[src/rtl/distortion_pkg.sv]
// rtl/distortion_pkg.sv - shared types and sample limits for the distortion sequencer
package distortion_pkg;

    typedef enum logic [1:0] {
        MODE_BYPASS    = 2'd0,
        MODE_GAIN      = 2'd1,
        MODE_CLIP      = 2'd2,
        MODE_GAIN_CLIP = 2'd3
    } mode_t;

    typedef enum logic [2:0] {
        S_IDLE   = 3'd0,
        S_MUL_L  = 3'd1,
        S_CLIP_L = 3'd2,
        S_MUL_R  = 3'd3,
        S_CLIP_R = 3'd4,
        S_DONE   = 3'd5
    } seq_state_t;

    localparam int SAMPLE_MAX = 32767;
    localparam int SAMPLE_MIN = -32768;

endpackage

[src/rtl/distortion_clip_unit.sv]
// rtl/distortion_clip_unit.sv - combinational clip/saturate stage shared by both channels
module distortion_clip_unit
    import distortion_pkg::*;
#(
    parameter int DATA_W = 16,
    parameter int PROD_W = 32,
    parameter int THR_W  = 32
) (
    input  mode_t                     mode,
    input  logic signed [DATA_W-1:0]  sample,
    input  logic signed [PROD_W-1:0]  product,
    input  logic signed [THR_W-1:0]   threshold,
    output logic signed [DATA_W-1:0]  result
);

    // One spare bit so that negating the threshold can never overflow.
    localparam int CW = ((PROD_W > THR_W) ? PROD_W : THR_W) + 1;

    localparam logic signed [CW-1:0] SMAX = {{(CW-DATA_W+1){1'b0}}, {(DATA_W-1){1'b1}}};
    localparam logic signed [CW-1:0] SMIN = {{(CW-DATA_W+1){1'b1}}, {(DATA_W-1){1'b0}}};

    logic signed [CW-1:0] sample_ext;
    logic signed [CW-1:0] product_ext;
    logic signed [CW-1:0] thr_eff;
    logic signed [CW-1:0] neg_thr;
    logic signed [CW-1:0] v;
    logic signed [CW-1:0] clipped;
    logic signed [CW-1:0] sat_v;

    always_comb begin
        sample_ext  = {{(CW-DATA_W){sample[DATA_W-1]}}, sample};
        product_ext = {{(CW-PROD_W){product[PROD_W-1]}}, product};
        thr_eff     = threshold[THR_W-1] ? '0 : {{(CW-THR_W){1'b0}}, threshold};
        neg_thr     = -thr_eff;

        v = mode[0] ? product_ext : sample_ext;

        clipped = v;
        if (mode[1]) begin
            if (v > thr_eff)
                clipped = thr_eff;
            else if (v < neg_thr)
                clipped = neg_thr;
        end

        sat_v = clipped;
        if (clipped > SMAX)
            sat_v = SMAX;
        else if (clipped < SMIN)
            sat_v = SMIN;

        result = (mode == MODE_BYPASS) ? sample : sat_v[DATA_W-1:0];
    end

endmodule

[src/rtl/distortion_sample_sequencer.sv]
// rtl/distortion_sample_sequencer.sv - stereo sample sequencer sharing one multiply/clip unit
module distortion_sample_sequencer
    import distortion_pkg::*;
#(
    parameter int DATA_W = 16,
    parameter int GAIN_W = 16,
    parameter int THR_W  = 32,
    parameter int OVR_W  = 8
) (
    input  logic                      CLK,
    input  logic                      RST,
    input  logic                      in_valid,
    input  logic signed [DATA_W-1:0]  in_l,
    input  logic signed [DATA_W-1:0]  in_r,
    input  logic signed [GAIN_W-1:0]  gain,
    input  logic signed [THR_W-1:0]   threshold,
    input  logic        [1:0]         mode,
    input  logic                      overrun_clr,
    output logic                      out_valid,
    output logic signed [DATA_W-1:0]  out_l,
    output logic signed [DATA_W-1:0]  out_r,
    output logic                      busy,
    output logic        [OVR_W-1:0]   overrun_cnt
);

    localparam int PROD_W = DATA_W + GAIN_W;

    seq_state_t state, next_state;

    logic signed [DATA_W-1:0] l_s, r_s;
    logic signed [GAIN_W-1:0] gain_s;
    logic signed [THR_W-1:0]  thr_s;
    mode_t                    mode_s;
    logic signed [PROD_W-1:0] product;
    logic signed [DATA_W-1:0] result_l, result_r;

    logic                     chan_r;
    logic signed [DATA_W-1:0] sample_sel;
    logic signed [PROD_W-1:0] mul_full;
    logic signed [DATA_W-1:0] clip_result;
    logic                     drop;

    // Right channel owns the shared datapath during its MUL/CLIP pair.
    assign chan_r     = (state == S_MUL_R) || (state == S_CLIP_R);
    assign sample_sel = chan_r ? r_s : l_s;
    assign mul_full   = PROD_W'(sample_sel) * PROD_W'(gain_s);
    assign drop       = in_valid && (state != S_IDLE);

    distortion_clip_unit #(
        .DATA_W (DATA_W),
        .PROD_W (PROD_W),
        .THR_W  (THR_W)
    ) u_clip (
        .mode      (mode_s),
        .sample    (sample_sel),
        .product   (product),
        .threshold (thr_s),
        .result    (clip_result)
    );

    always_ff @(posedge CLK or posedge RST) begin
        if (RST) begin
            state <= S_IDLE;
            busy  <= 1'b0;
        end else begin
            state <= next_state;
            busy  <= (next_state != S_IDLE);
        end
    end

    always_comb begin
        next_state = state;
        case (state)
            S_IDLE:   if (in_valid) next_state = S_MUL_L;
            S_MUL_L:  next_state = S_CLIP_L;
            S_CLIP_L: next_state = S_MUL_R;
            S_MUL_R:  next_state = S_CLIP_R;
            S_CLIP_R: next_state = S_DONE;
            S_DONE:   next_state = S_IDLE;
            default:  next_state = S_IDLE;
        endcase
    end

    always_ff @(posedge CLK or posedge RST) begin
        if (RST) begin
            l_s         <= '0;
            r_s         <= '0;
            gain_s      <= '0;
            thr_s       <= '0;
            mode_s      <= MODE_BYPASS;
            product     <= '0;
            result_l    <= '0;
            result_r    <= '0;
            out_valid   <= 1'b0;
            out_l       <= '0;
            out_r       <= '0;
            overrun_cnt <= '0;
        end else begin
            out_valid <= (state == S_DONE);
            case (state)
                S_IDLE: if (in_valid) begin
                    l_s    <= in_l;
                    r_s    <= in_r;
                    gain_s <= gain;
                    thr_s  <= threshold;
                    mode_s <= mode_t'(mode);
                end
                S_MUL_L, S_MUL_R: product  <= mul_full;
                S_CLIP_L:         result_l <= clip_result;
                S_CLIP_R:         result_r <= clip_result;
                S_DONE: begin
                    out_l <= result_l;
                    out_r <= result_r;
                end
                default: ;
            endcase
            // Clear takes priority over a coincident drop.
            if (overrun_clr)
                overrun_cnt <= '0;
            else if (drop && (overrun_cnt != '1))
                overrun_cnt <= overrun_cnt + 1'b1;
        end
    end

endmodule

[config.mk]
export PLATFORM = asap7
export DESIGN_NAME = distortion_sample_sequencer
export DESIGN_NICKNAME = d
export VERILOG_FILES = /design/src/rtl/distortion_pkg.sv /design/src/rtl/distortion_clip_unit.sv /design/src/rtl/distortion_sample_sequencer.sv
export SDC_FILE = /design/constraint.sdc
export NUM_CORES = 1
export LEC_CHECK = 0
export BUFFER_PORTS_ARGS = -buffer_cell BUFx2_ASAP7_75t_R
export CAP_MARGIN = 15
export CORE_ASPECT_RATIO = 1.4
export CORE_MARGIN = 1
export CORE_UTILIZATION = 50
export CORNER = BC
export CTS_CLUSTER_DIAMETER = 30
export CTS_CLUSTER_SIZE = 28
export DETAILED_ROUTE_END_ITERATION = 8
export HOLD_SLACK_MARGIN = 5.0
export PLACE_DENSITY = 0.69
export SYNTH_ARGS = -nofsm -noshare
export SYNTH_HDL_FRONTEND = slang
export SYNTH_SLANG_ARGS = --single-unit
[constraint.sdc]
# times in ps, capacitances in fF
create_clock -name CLK -period 970 [get_ports CLK]
set_clock_uncertainty 5 [all_clocks]
set_input_delay 0 -clock CLK [delete_from_list [all_inputs] [get_ports CLK]]
set_output_delay 0 -clock CLK [all_outputs]
set_load 5 [all_outputs]
==> results of run 1 <==
[path summary, 6_finish.rpt]
path	slack, ps	cells after the start	to
setup reg to reg	125	25	product[26]$_DFFE_PP0P_
setup / recovery	125	25	product[26]$_DFFE_PP0P_
hold / removal	8	7	thr_s[5]$_DFFE_PP0P_
max in group asynchronous	847	8	gain_s[3]$_DFFE_PP0P_
hold reg to reg	35	1	product[5]$_DFFE_PP0P_
min in group asynchronous	19	8	out_l[15]$_DFFE_PP0P_
[routing by layer]
layer  track usage  part of all wire  routed length, um  vias up
M7        0.001811            0.0017                 15        -
M6      0.00008122           0.00023                  2       10
M5         0.04259             0.046                399       11
M4         0.01850             0.088                757      245
M3          0.3255              0.57               4959     1861
M2          0.2638              0.29               2502    15050
M1               -                 -                  -     9406
[per-stage QoR]
| step | utilization | hold slack [ps] | cell area (sq um) | setup slack, ps | instances |
|---|---|---|---|---|---|
| after floorplan | - | -10.97 | 339.6 | 251.3 | 2925 |
| after global placement | 0.5254 | 4.709 | 344.9 | 154.3 | 3132 |
| after detailed placement | 0.5254 | 5.026 | 344.9 | 137.3 | 3132 |
| after CTS | 0.5944 | 5.070 | 390.2 | 128.1 | 3658 |
| after global routing | 0.5947 | 5.266 | 390.4 | 101.1 | 3660 |
| final | 0.5947 | 7.508 | 390.4 | 125.1 | 3660 |
[worst register-to-register path, stage by stage, from the launching register on]
cell and delay, ps:
DFFASRHQNx1 80, AO21x1 54, AO21x1 63, NAND2x1 76, AND2x2 36, FAx1 28, AND3x1 20, AO21x1 16
AO21x1 15, AO221x1 20, AO32x1 26, FAx1 44, INVx1 16, FAx1 32, INVx1 15, FAx1 30
INVx1 13, FAx1 76, XOR2x2 45, AND2x2 20, NAND2x1 10, OR3x1 21, AO21x1 18, AND3x1 13
XNOR2x2 20, OA21x2 14
[area by class of cell]
class | count | area [sq um]
Tap cell | 224 | 6.532
Inverter | 491 | 21.51
Sequential cell | 191 | 72.40
Clock buffer | 19 | 5.613
Tie cell | 191 | 8.354
Clock inverter | 13 | 3.689
Multi-Input combinational cell | 1898 | 225.9
Fill cell | 3318 | 266.1
Timing Repair Buffer | 633 | 46.41
[kinds of logic after synthesis]
kind of cell    after synthesis  synth area share
flops                       191            0.2185
buf+inv                     645           0.09985
simple gates                837            0.2270
fa+ha+maj                   295            0.1685
compound gates              578            0.1949
other cells                   1         0.0001320
xor+xnor                    188           0.09101
[state kept, by name (all words and copies together) (netlist names)]
name         flops
product         32
thr_s           32
gain_s          16
l_s             16
out_l           16
out_r           16
r_s             16
result_l        16
result_r        16
overrun_cnt      8
state            3
mode_s           2
busy             1
out_valid        1
[Yosys cell counts (3+ instances only)]
master,n,area (sq um)
XNOR2x2,118,18.92
BUFx2,144,10.50
AND3x1,86,7.523
OR2x2,75,6.561
OR3x1,70,6.124
OA31x2,16,3.499
AOI221x1,7,1.429
AO31x2,20,4.666
AO32x1,25,2.916
AND5x1,8,0.9331
DFFASRHQNx1,191,72.40
OR5x1,5,0.5832
BUFx6f,4,0.5832
FAx1,235,47.97
AO22x1,15,1.968
AND2x2,125,10.94
AOI21x1,24,2.799
OAI22x1,4,0.5832
NAND2x1,177,15.48
OA22x2,6,0.8748
OA21x2,188,19.19
BUFx3,6,0.5249
NOR3x1,3,0.4811
MAJx2,60,7.873
AOI22x1,6,0.8748
AND4x1,18,1.837
NOR2x1,236,20.65
OAI21x1,13,1.516
XOR2x2,70,11.23
OA211x2,17,1.983
AO21x1,216,18.90
OR4x1,25,2.552
AO221x1,9,1.312
INVx1,491,21.48
AO211x2,3,0.6998
[timing repair]
action	in CTS	in global routing
hold endpoints to repair	162	2
setup buffers	0	0
hold buffers	494	2
==> metrics.txt, run 1 <==
status completed; largest net degree at the start of global routing 121; via count 26590; Die Wd 23.76 um; Vias/cell 7.264; Final period util 0.8710; synth-to-layout area growth 17.82%; Worst path top cell family by delay compound AO/OA/AOI/OAI gates; commonest non-fill, non-tap cell in the layout BUFx2; io pins 128; HP Start threshold[5]; Yosys reg bits 191; share of cells above drive strength 1 0.4016; CP Capture Type flop; total CTS buffers 17; Clock Path Buffers 2; final worst path period need 844.9 ps; clk sinks 191; critical path's slowest cell DFFASRHQNx1; MaxCap Viol Count 0; most frequent cells in the layout BUFx2 (624), INVx1 (490), NOR2x1 (236); RSZ-0062 raised after global routing false; post-cts resize count 0; DIE AREA 771.0 sq um; synthesized area 331.3 sq um; global-route total usage across every layer 0.1357; Starting Density 0.5047; count of pins over their slew limit 0; TritonRoute pass-1 iters 4; row cnt 112; Core ar. 656.5 sq um; Seq/Total Area, Yosys 0.2185; # port buffers 127; # DRC 0; final WL 8.637 mm; TritonCTS clock tree built; Synth cell types 48; Clock Latency Late Sink 65 ps; crit-path max FO 16; Startpoint Class flop; Fin Setup TNS 0 ps; Slew @ Worst Pin 239.1 ps; CTS clk-pin slew, worst paths 12 ps; Crit path arrival time 885 ps; Syn. warnings 1; worst hold path class input port to flop; Avg Cell Area, Syn 0.1211 sq um; CP Launch Point state[2]$_DFF_PP0_; WL per Instance 2.360 um; Setup-failing EPs final 0; Final GP Congestion 0.6242; data required time of the worst path 1010 ps; FMAX 1.184 GHz; critical path's largest stage delay 80 ps; Primary FF master, synth DFFASRHQNx1; die height 32.46 um; number of global-route vias before repair 25390; critical path class flop to flop; final hold violations 0; GRT overflow 0; DR iter-0 viols 633; H-tree level count 4; FFs w/ async S/R, synth 1.000; antenna cells 0; first-pass GRT wire length 13.31 mm; Syn Inst Count 2735; CP bufs+invs 3; CTS root buf BUFx8; RR Startpoint state[2]$_DFF_PP0_; Nets 3744; number of routed nets with antenna violations 0; slew margin rel. 0.2527; hpwl dp 6.206 mm
Power of run 1 is left out: the tool's default activity adds up to more than one toggle a clock period on the data nets, which glitch-free logic cannot reach.
==> run 2: changes to the inputs <==
--- a/config.mk
+++ b/config.mk
@@ -5,7 +5,6 @@
 export SDC_FILE = /design/constraint.sdc
 export NUM_CORES = 1
 export LEC_CHECK = 0
-export BUFFER_PORTS_ARGS = -buffer_cell BUFx2_ASAP7_75t_R
 export CAP_MARGIN = 15
 export CORE_ASPECT_RATIO = 1.4
 export CORE_MARGIN = 1
@@ -14,8 +13,9 @@
 export CTS_CLUSTER_DIAMETER = 30
 export CTS_CLUSTER_SIZE = 28
 export DETAILED_ROUTE_END_ITERATION = 8
+export DONT_BUFFER_PORTS = 1
 export HOLD_SLACK_MARGIN = 5.0
-export PLACE_DENSITY = 0.69
+export PLACE_DENSITY = 0.68
 export SYNTH_ARGS = -nofsm -noshare
 export SYNTH_HDL_FRONTEND = slang
 export SYNTH_SLANG_ARGS = --single-unit
==> metrics.txt, run 2 (same netlist as run 1, synthesis figures left out) <==
CP bufs+invs 6 (+3); number of global-route vias before repair 25240 (-0.58%); antenna cells 0 (unchanged); die height 32.46 um (unchanged); Clock Latency Late Sink 66 ps (about the same); routing usage on M2 0.2681 (+0.004290); status completed; RSZ-0062 raised after global routing false; Multi-input gate area 225.9 sq um (unchanged); worst hold path class input port to async pin; final hold violations 0 (unchanged); via count 26680 (+0.36%); final worst path period need 834.2 ps (-10.70 ps); total CTS buffers 17 (unchanged); # DRC 0 (unchanged); WL per Instance 2.417 um (+2.4%); DIE AREA 771.0 sq um (unchanged); largest net degree at the start of global routing 115 (-5.0%); crit-path max FO 16 (unchanged); Core ar. 656.5 sq um (unchanged); Startpoint Class flop; critical path's largest stage delay 109 ps (+29 ps); crit-path cells AOI21x1 -> OR3x1 -> AND2x2 -> NOR2x1 -> FAx1 -> INVx1 -> FAx1 -> INVx1 -> FAx1 -> INVx1 -> FAx1 -> INVx1 -> FAx1 -> INVx1 -> FAx1 -> XOR2x2 -> AND2x2 -> INVx1 -> OR5x1 -> AO21x1 -> AO21x1 -> AOI21x1 -> OA31x2; global-route total usage across every layer 0.1369 (+0.001283); fillcell total 3283 (-1.1%); Post-CTS Setup Repair Bufs 0 (unchanged); synth-to-layout area growth 16.93%; Clock Path Buffers 2 (unchanged); slew margin rel. 0.1485 (-0.1042); Starting Density 0.5047 (unchanged); Final period util 0.8600 (-0.01103); Crit path arrival time 872 ps (-13 ps); Fin Setup TNS 0 ps (unchanged); Setup-failing EPs final 0 (unchanged); # port buffers 0 (-100%); M4 Usage GRT 0.01875 (+0.0002520); commonest non-fill, non-tap cell in the layout BUFx2; critical path class flop to flop; first-pass GRT wire length 13.37 mm (+0.43%); most frequent cells in the layout BUFx2 (589), INVx1 (490), NOR2x1 (236); final WL 8.768 mm (+1.5%); row cnt 112 (unchanged); flip-flop and latch area 72.40 sq um (unchanged); GRT overflow 0 (unchanged); hpwl dp 6.271 mm (+1.1%); number of routed nets with antenna violations 0 (unchanged); count of pins over their slew limit 0 (unchanged); layer carrying the most global-route usage M3; TritonCTS clock tree built; Worst path top cell family by delay adder cells; CTS root buf BUFx8; data required time of the worst path 1008 ps (-2 ps); critical path's slowest cell FAx1; FMAX 1.199 GHz (+1.3%); DR iter-0 viols 594 (-6.2%); CP Capture Type flop; MaxCap Viol Count 0 (unchanged); Vias/cell 7.354 (+1.2%); clk sinks 191 (unchanged); TritonRoute pass-1 iters 6 (+2); Die Wd 23.76 um (unchanged); CTS Hold Bufs 578 (+17%); Slew @ Worst Pin 272.5 ps (+33.35 ps); Final GP Congestion 0.6351 (+1.7%); Nets 3712 (-0.85%); share of cells above drive strength 1 0.3960 (-0.005625); CTS clk-pin slew, worst paths 12 ps (about the same); routing usage on M3 0.3240 (-0.001459); Largest regs product: 32 flops, thr_s: 32 flops; io pins 128 (unchanged); H-tree level count 4 (unchanged)
==> run 2: cell count changes in the layout (fill, tap and decap cells not counted) <==
cell	previous run	this run
BUFx6f	2	1
INVx5	2	3
CKINVDCx10	1	2
BUFx3	8	10
CKINVDCx8	3	2
BUFx2	624	589
CKINVDCx6p67	6	2
CKINVDCx5p33	0	1
BUFx8	1	3
INVx4	0	2
==> run 2: worst paths after layout <==
path,start,end,slack [ps],depth (start not counted)
worst max-delay path,state[2]$_DFF_PP0_,product[28]$_DFFE_PP0P_,136,23
worst min-delay path,RST,thr_s[2]$_DFFE_PP0P_,7,8
worst max register to register,state[2]$_DFF_PP0_,product[28]$_DFFE_PP0P_,136,23
worst min register to register,product[5]$_DFFE_PP0P_,product[5]$_DFFE_PP0P_,35,1
max in group asynchronous,RST,gain_s[4]$_DFFE_PP0P_,850,8
min in group CLK,threshold[27],thr_s[27]$_DFFE_PP0P_,10,8
==> run 2: worst register-to-register path: cells and delay by family (launching register included) <==
family	cells	stage delay, ps
AND/OR/NAND/NOR	5	163
AO/OA/AOI/OAI	5	139
adder cells (fa/ha/maj)	6	291
XOR/XNOR	1	49
flip-flops	1	78
buffers and inverters	6	88
==> run 2: layout make-up <==
class / instances / area share
repair buffers: 601 / 0.1142
tie cells: 191 / 0.02156
clock inverters: 13 / 0.007527
well taps: 224 / 0.01686
inverters: 491 / 0.05551
multi-input cells: 1898 / 0.5830
clock buffers: 19 / 0.01449
flip-flops and latches: 191 / 0.1869
==> run 2: through the flow <==
| stage | instances | instance area, sq um | hold WS [ps] | util | worst slack [ps] |
|---|---|---|---|---|---|
| 6_report | 3628 | 387.4 | 7.410 | 0.5902 | 135.8 |
| 5_1_grt | 3628 | 387.4 | 7.413 | 0.5902 | 114.8 |
| 4_1_cts | 3616 | 386.5 | 5.001 | 0.5888 | 149.5 |
| 3_5_place_dp | 3006 | 335.7 | -10.45 | 0.5114 | 157.7 |
| 3_3_place_gp | 3006 | 335.7 | -10.49 | 0.5114 | 171.4 |
| 2_1_floorplan | 2925 | 339.6 | -10.97 | - | 251.3 |
==> run 2: routing by layer <==
layer | share of wire | routed length (um)
M4 | 0.090 | 789
M3 | 0.57 | 5001
M2 | 0.29 | 2535
M5 | 0.050 | 437
M6 | 0 | 0
M7 | 0.00046 | 4
Power of run 2 is left out for the same reason.
==> run 3: changes to the inputs <==
--- a/config.mk
+++ b/config.mk
@@ -16,6 +16,9 @@
 export DONT_BUFFER_PORTS = 1
 export HOLD_SLACK_MARGIN = 5.0
 export PLACE_DENSITY = 0.68
+export SKIP_CTS_REPAIR_TIMING = 1
 export SYNTH_ARGS = -nofsm -noshare
 export SYNTH_HDL_FRONTEND = slang
+export SYNTH_HIERARCHICAL = 1
+export SYNTH_MINIMUM_KEEP_SIZE = 0
 export SYNTH_SLANG_ARGS = --single-unit
==> metrics.txt, run 3 <==
DR WL M4 897 um (+14%); clk sinks 191 (unchanged); DR iter-0 viols 766 (+29%); fillcell total 3316 (+1.0%); Clock Latency Late Sink 69 ps (+2 ps); Final period util 0.9696 (+0.1096); Starting Density 0.5040 (-0.0006997); MaxCap Viol Count 0 (unchanged); antenna cells 0 (unchanged); Die Wd 23.92 um (+0.69%); number of routed nets with antenna violations 0 (unchanged); commonest cells in the netlist INVx1 (533), OA21x2 (238), FAx1 (234); final worst path period need 940.5 ps (+106.4 ps); Clock Path Buffers 2 (unchanged); # DRC 0 (unchanged); critical path's largest stage delay 64 ps (-45 ps); total CTS buffers 17 (unchanged); Yosys reg bits 191 (unchanged); FMAX 1.063 GHz (-11%); Design Area, Final 397.6 sq um (+2.6%); Avg Cell Area, Syn 0.1191 sq um (-1.7%); worst hold path class input port to flop; WL M3 5.086 mm (+1.7%); Final GP Congestion 0.6168 (-2.9%); TritonCTS clock tree built; Syn. warnings 33 (+32); share of cells above drive strength 1 0.4118 (+0.01581); global-route total usage across every layer 0.1197 (-0.01721); placed cell count 3123 (+3.9%); io pins 128 (unchanged); status completed; wire length on M2 2.529 mm (-0.24%); CTS clk-pin slew, worst paths 22 ps (+10 ps); final WL 8.991 mm (+2.5%); row cnt 113 (+0.89%); Largest regs product: 32 flops, thr_s: 32 flops; most used cell, CP OA21x2; H-tree level count 4 (unchanged); data required time of the worst path 1012 ps (+5 ps); Startpoint Class flop; Syn Inst Count 2824 (+3.3%); hpwl dp 6.203 mm (-1.1%); number of global-route vias before repair 22470 (-11%); final hold violations 0 (unchanged); CP Launch Point state[2]$_DFF_PP0_; DIE AREA 781.8 sq um (+1.4%); crit-path max FO 11 (-5); WL per Instance 2.378 um (-1.6%); TritonRoute pass-1 iters 4 (-2); ranking of synthesized cells by area DFFASRHQNx1 (22%), FAx1 (14%), OA21x2 (7.2%); Slew @ Worst Pin 275.9 ps (+3.382 ps); Nets 3862 (+4.0%); Synth area leader DFFASRHQNx1; most frequent cells in the layout BUFx2 (620), INVx1 (532), OA21x2 (238); Core ar. 667.3 sq um (+1.6%); # port buffers 0 (unchanged); Synth cell types 56 (+17%); Vias/cell 7.281 (-1.0%); slew margin rel. 0.1380 (-0.01057); top cell type's share of synthesized area 0.2153 (-0.003240); Primary FF master, synth DFFASRHQNx1; critical path class flop to flop; WHS 4.914 ps (-2.496 ps); Post-DP Area 342.9 sq um (+2.1%); final cell count without fillers 3781 (+4.2%); count of pins over their slew limit 0 (unchanged); via count 27530 (+3.2%); commonest non-fill, non-tap cell in the layout BUFx2; die height 32.69 um (+0.70%); FFs w/ async S/R, synth 1.000 (unchanged); CP Capture Type flop; Fin Setup TNS 0 ps (unchanged); critical path's slowest cell DFFASRHQNx1; Setup-failing EPs final 0 (unchanged); most frequent cell after synthesis INVx1; Crit path arrival time 983 ps (+111 ps); GRT overflow 0 (unchanged); synth-to-layout area growth 18.22%; RR Startpoint state[2]$_DFF_PP0_; HP Start threshold[27]; CTS root buf BUFx8; largest net degree at the start of global routing 128 (+11%); RSZ-0062 raised after global routing false; synthesized area 336.3 sq um (+1.5%); first-pass GRT wire length 11.88 mm (-11%); Seq/Total Area, Yosys 0.2153 (-0.003240)
run 3: path summary, 6_finish.rpt:
check | end | slack (ps) | depth (start not counted)
min in group asynchronous | l_s[13]$_DFFE_PP0P_ | 30 | 9
setup reg to reg | product[29]$_DFFE_PP0P_ | 29 | 38
max in group asynchronous | gain_s[13]$_DFFE_PP0P_ | 816 | 10
hold / removal | thr_s[27]$_DFFE_PP0P_ | 5 | 7
setup / recovery | product[29]$_DFFE_PP0P_ | 29 | 38
hold reg to reg | out_l[12]$_DFFE_PP0P_ | 40 | 2
run 3: worst max-delay path, delay by kind of cell (launching register included):
kind	cells	cell delay, ps
xor gates and xnor gates	2	42
AOI/OAI and AO/OA	13	260
DFF	1	64
adders and majority gates	8	228
buffers and inverters	6	114
and+or+nand+nor	9	199
run 3: final cells by class:
cell class / instances / area, sq um / area share
Tie cell: 191 / 8.354 / 0.02101
Sequential cell: 191 / 72.40 / 0.1821
Clock inverter: 14 / 3.485 / 0.008765
Timing Repair Buffer: 669 / 49.76 / 0.1252
Multi-Input combinational cell: 1935 / 228.0 / 0.5734
Tap cell: 226 / 6.590 / 0.01658
Clock buffer: 18 / 5.380 / 0.01353
Inverter: 537 / 23.62 / 0.05941
run 3: cell families after synthesis:
| logic type | synth area share |
|---|---|
| fa+ha+maj | 0.1584 |
| xor+xnor | 0.09096 |
| compound gates | 0.2022 |
| flops | 0.2153 |
| simple gates | 0.2261 |
| other cells | 0.0001301 |
| buf+inv | 0.1069 |
run 3: stage by stage:
step	util	setup slack (ps)
floorplan	-	11.13
global placement	0.5139	13.34
detailed placement	0.5139	0.4047
CTS	0.5272	-9.546
global route	0.5958	9.528
finish	0.5958	29.47
run 3: layer usage:
layer  part of all wire  up-vias  track usage
M3                 0.57     2199       0.2823
M7                    0        -            0
M6              0.00011        0            0
M5                0.053        2      0.03296
M2                 0.28    15300       0.2368
M1                    -     9701            -
M4                 0.10      324      0.02420
Power of run 3 is left out for the same reason.
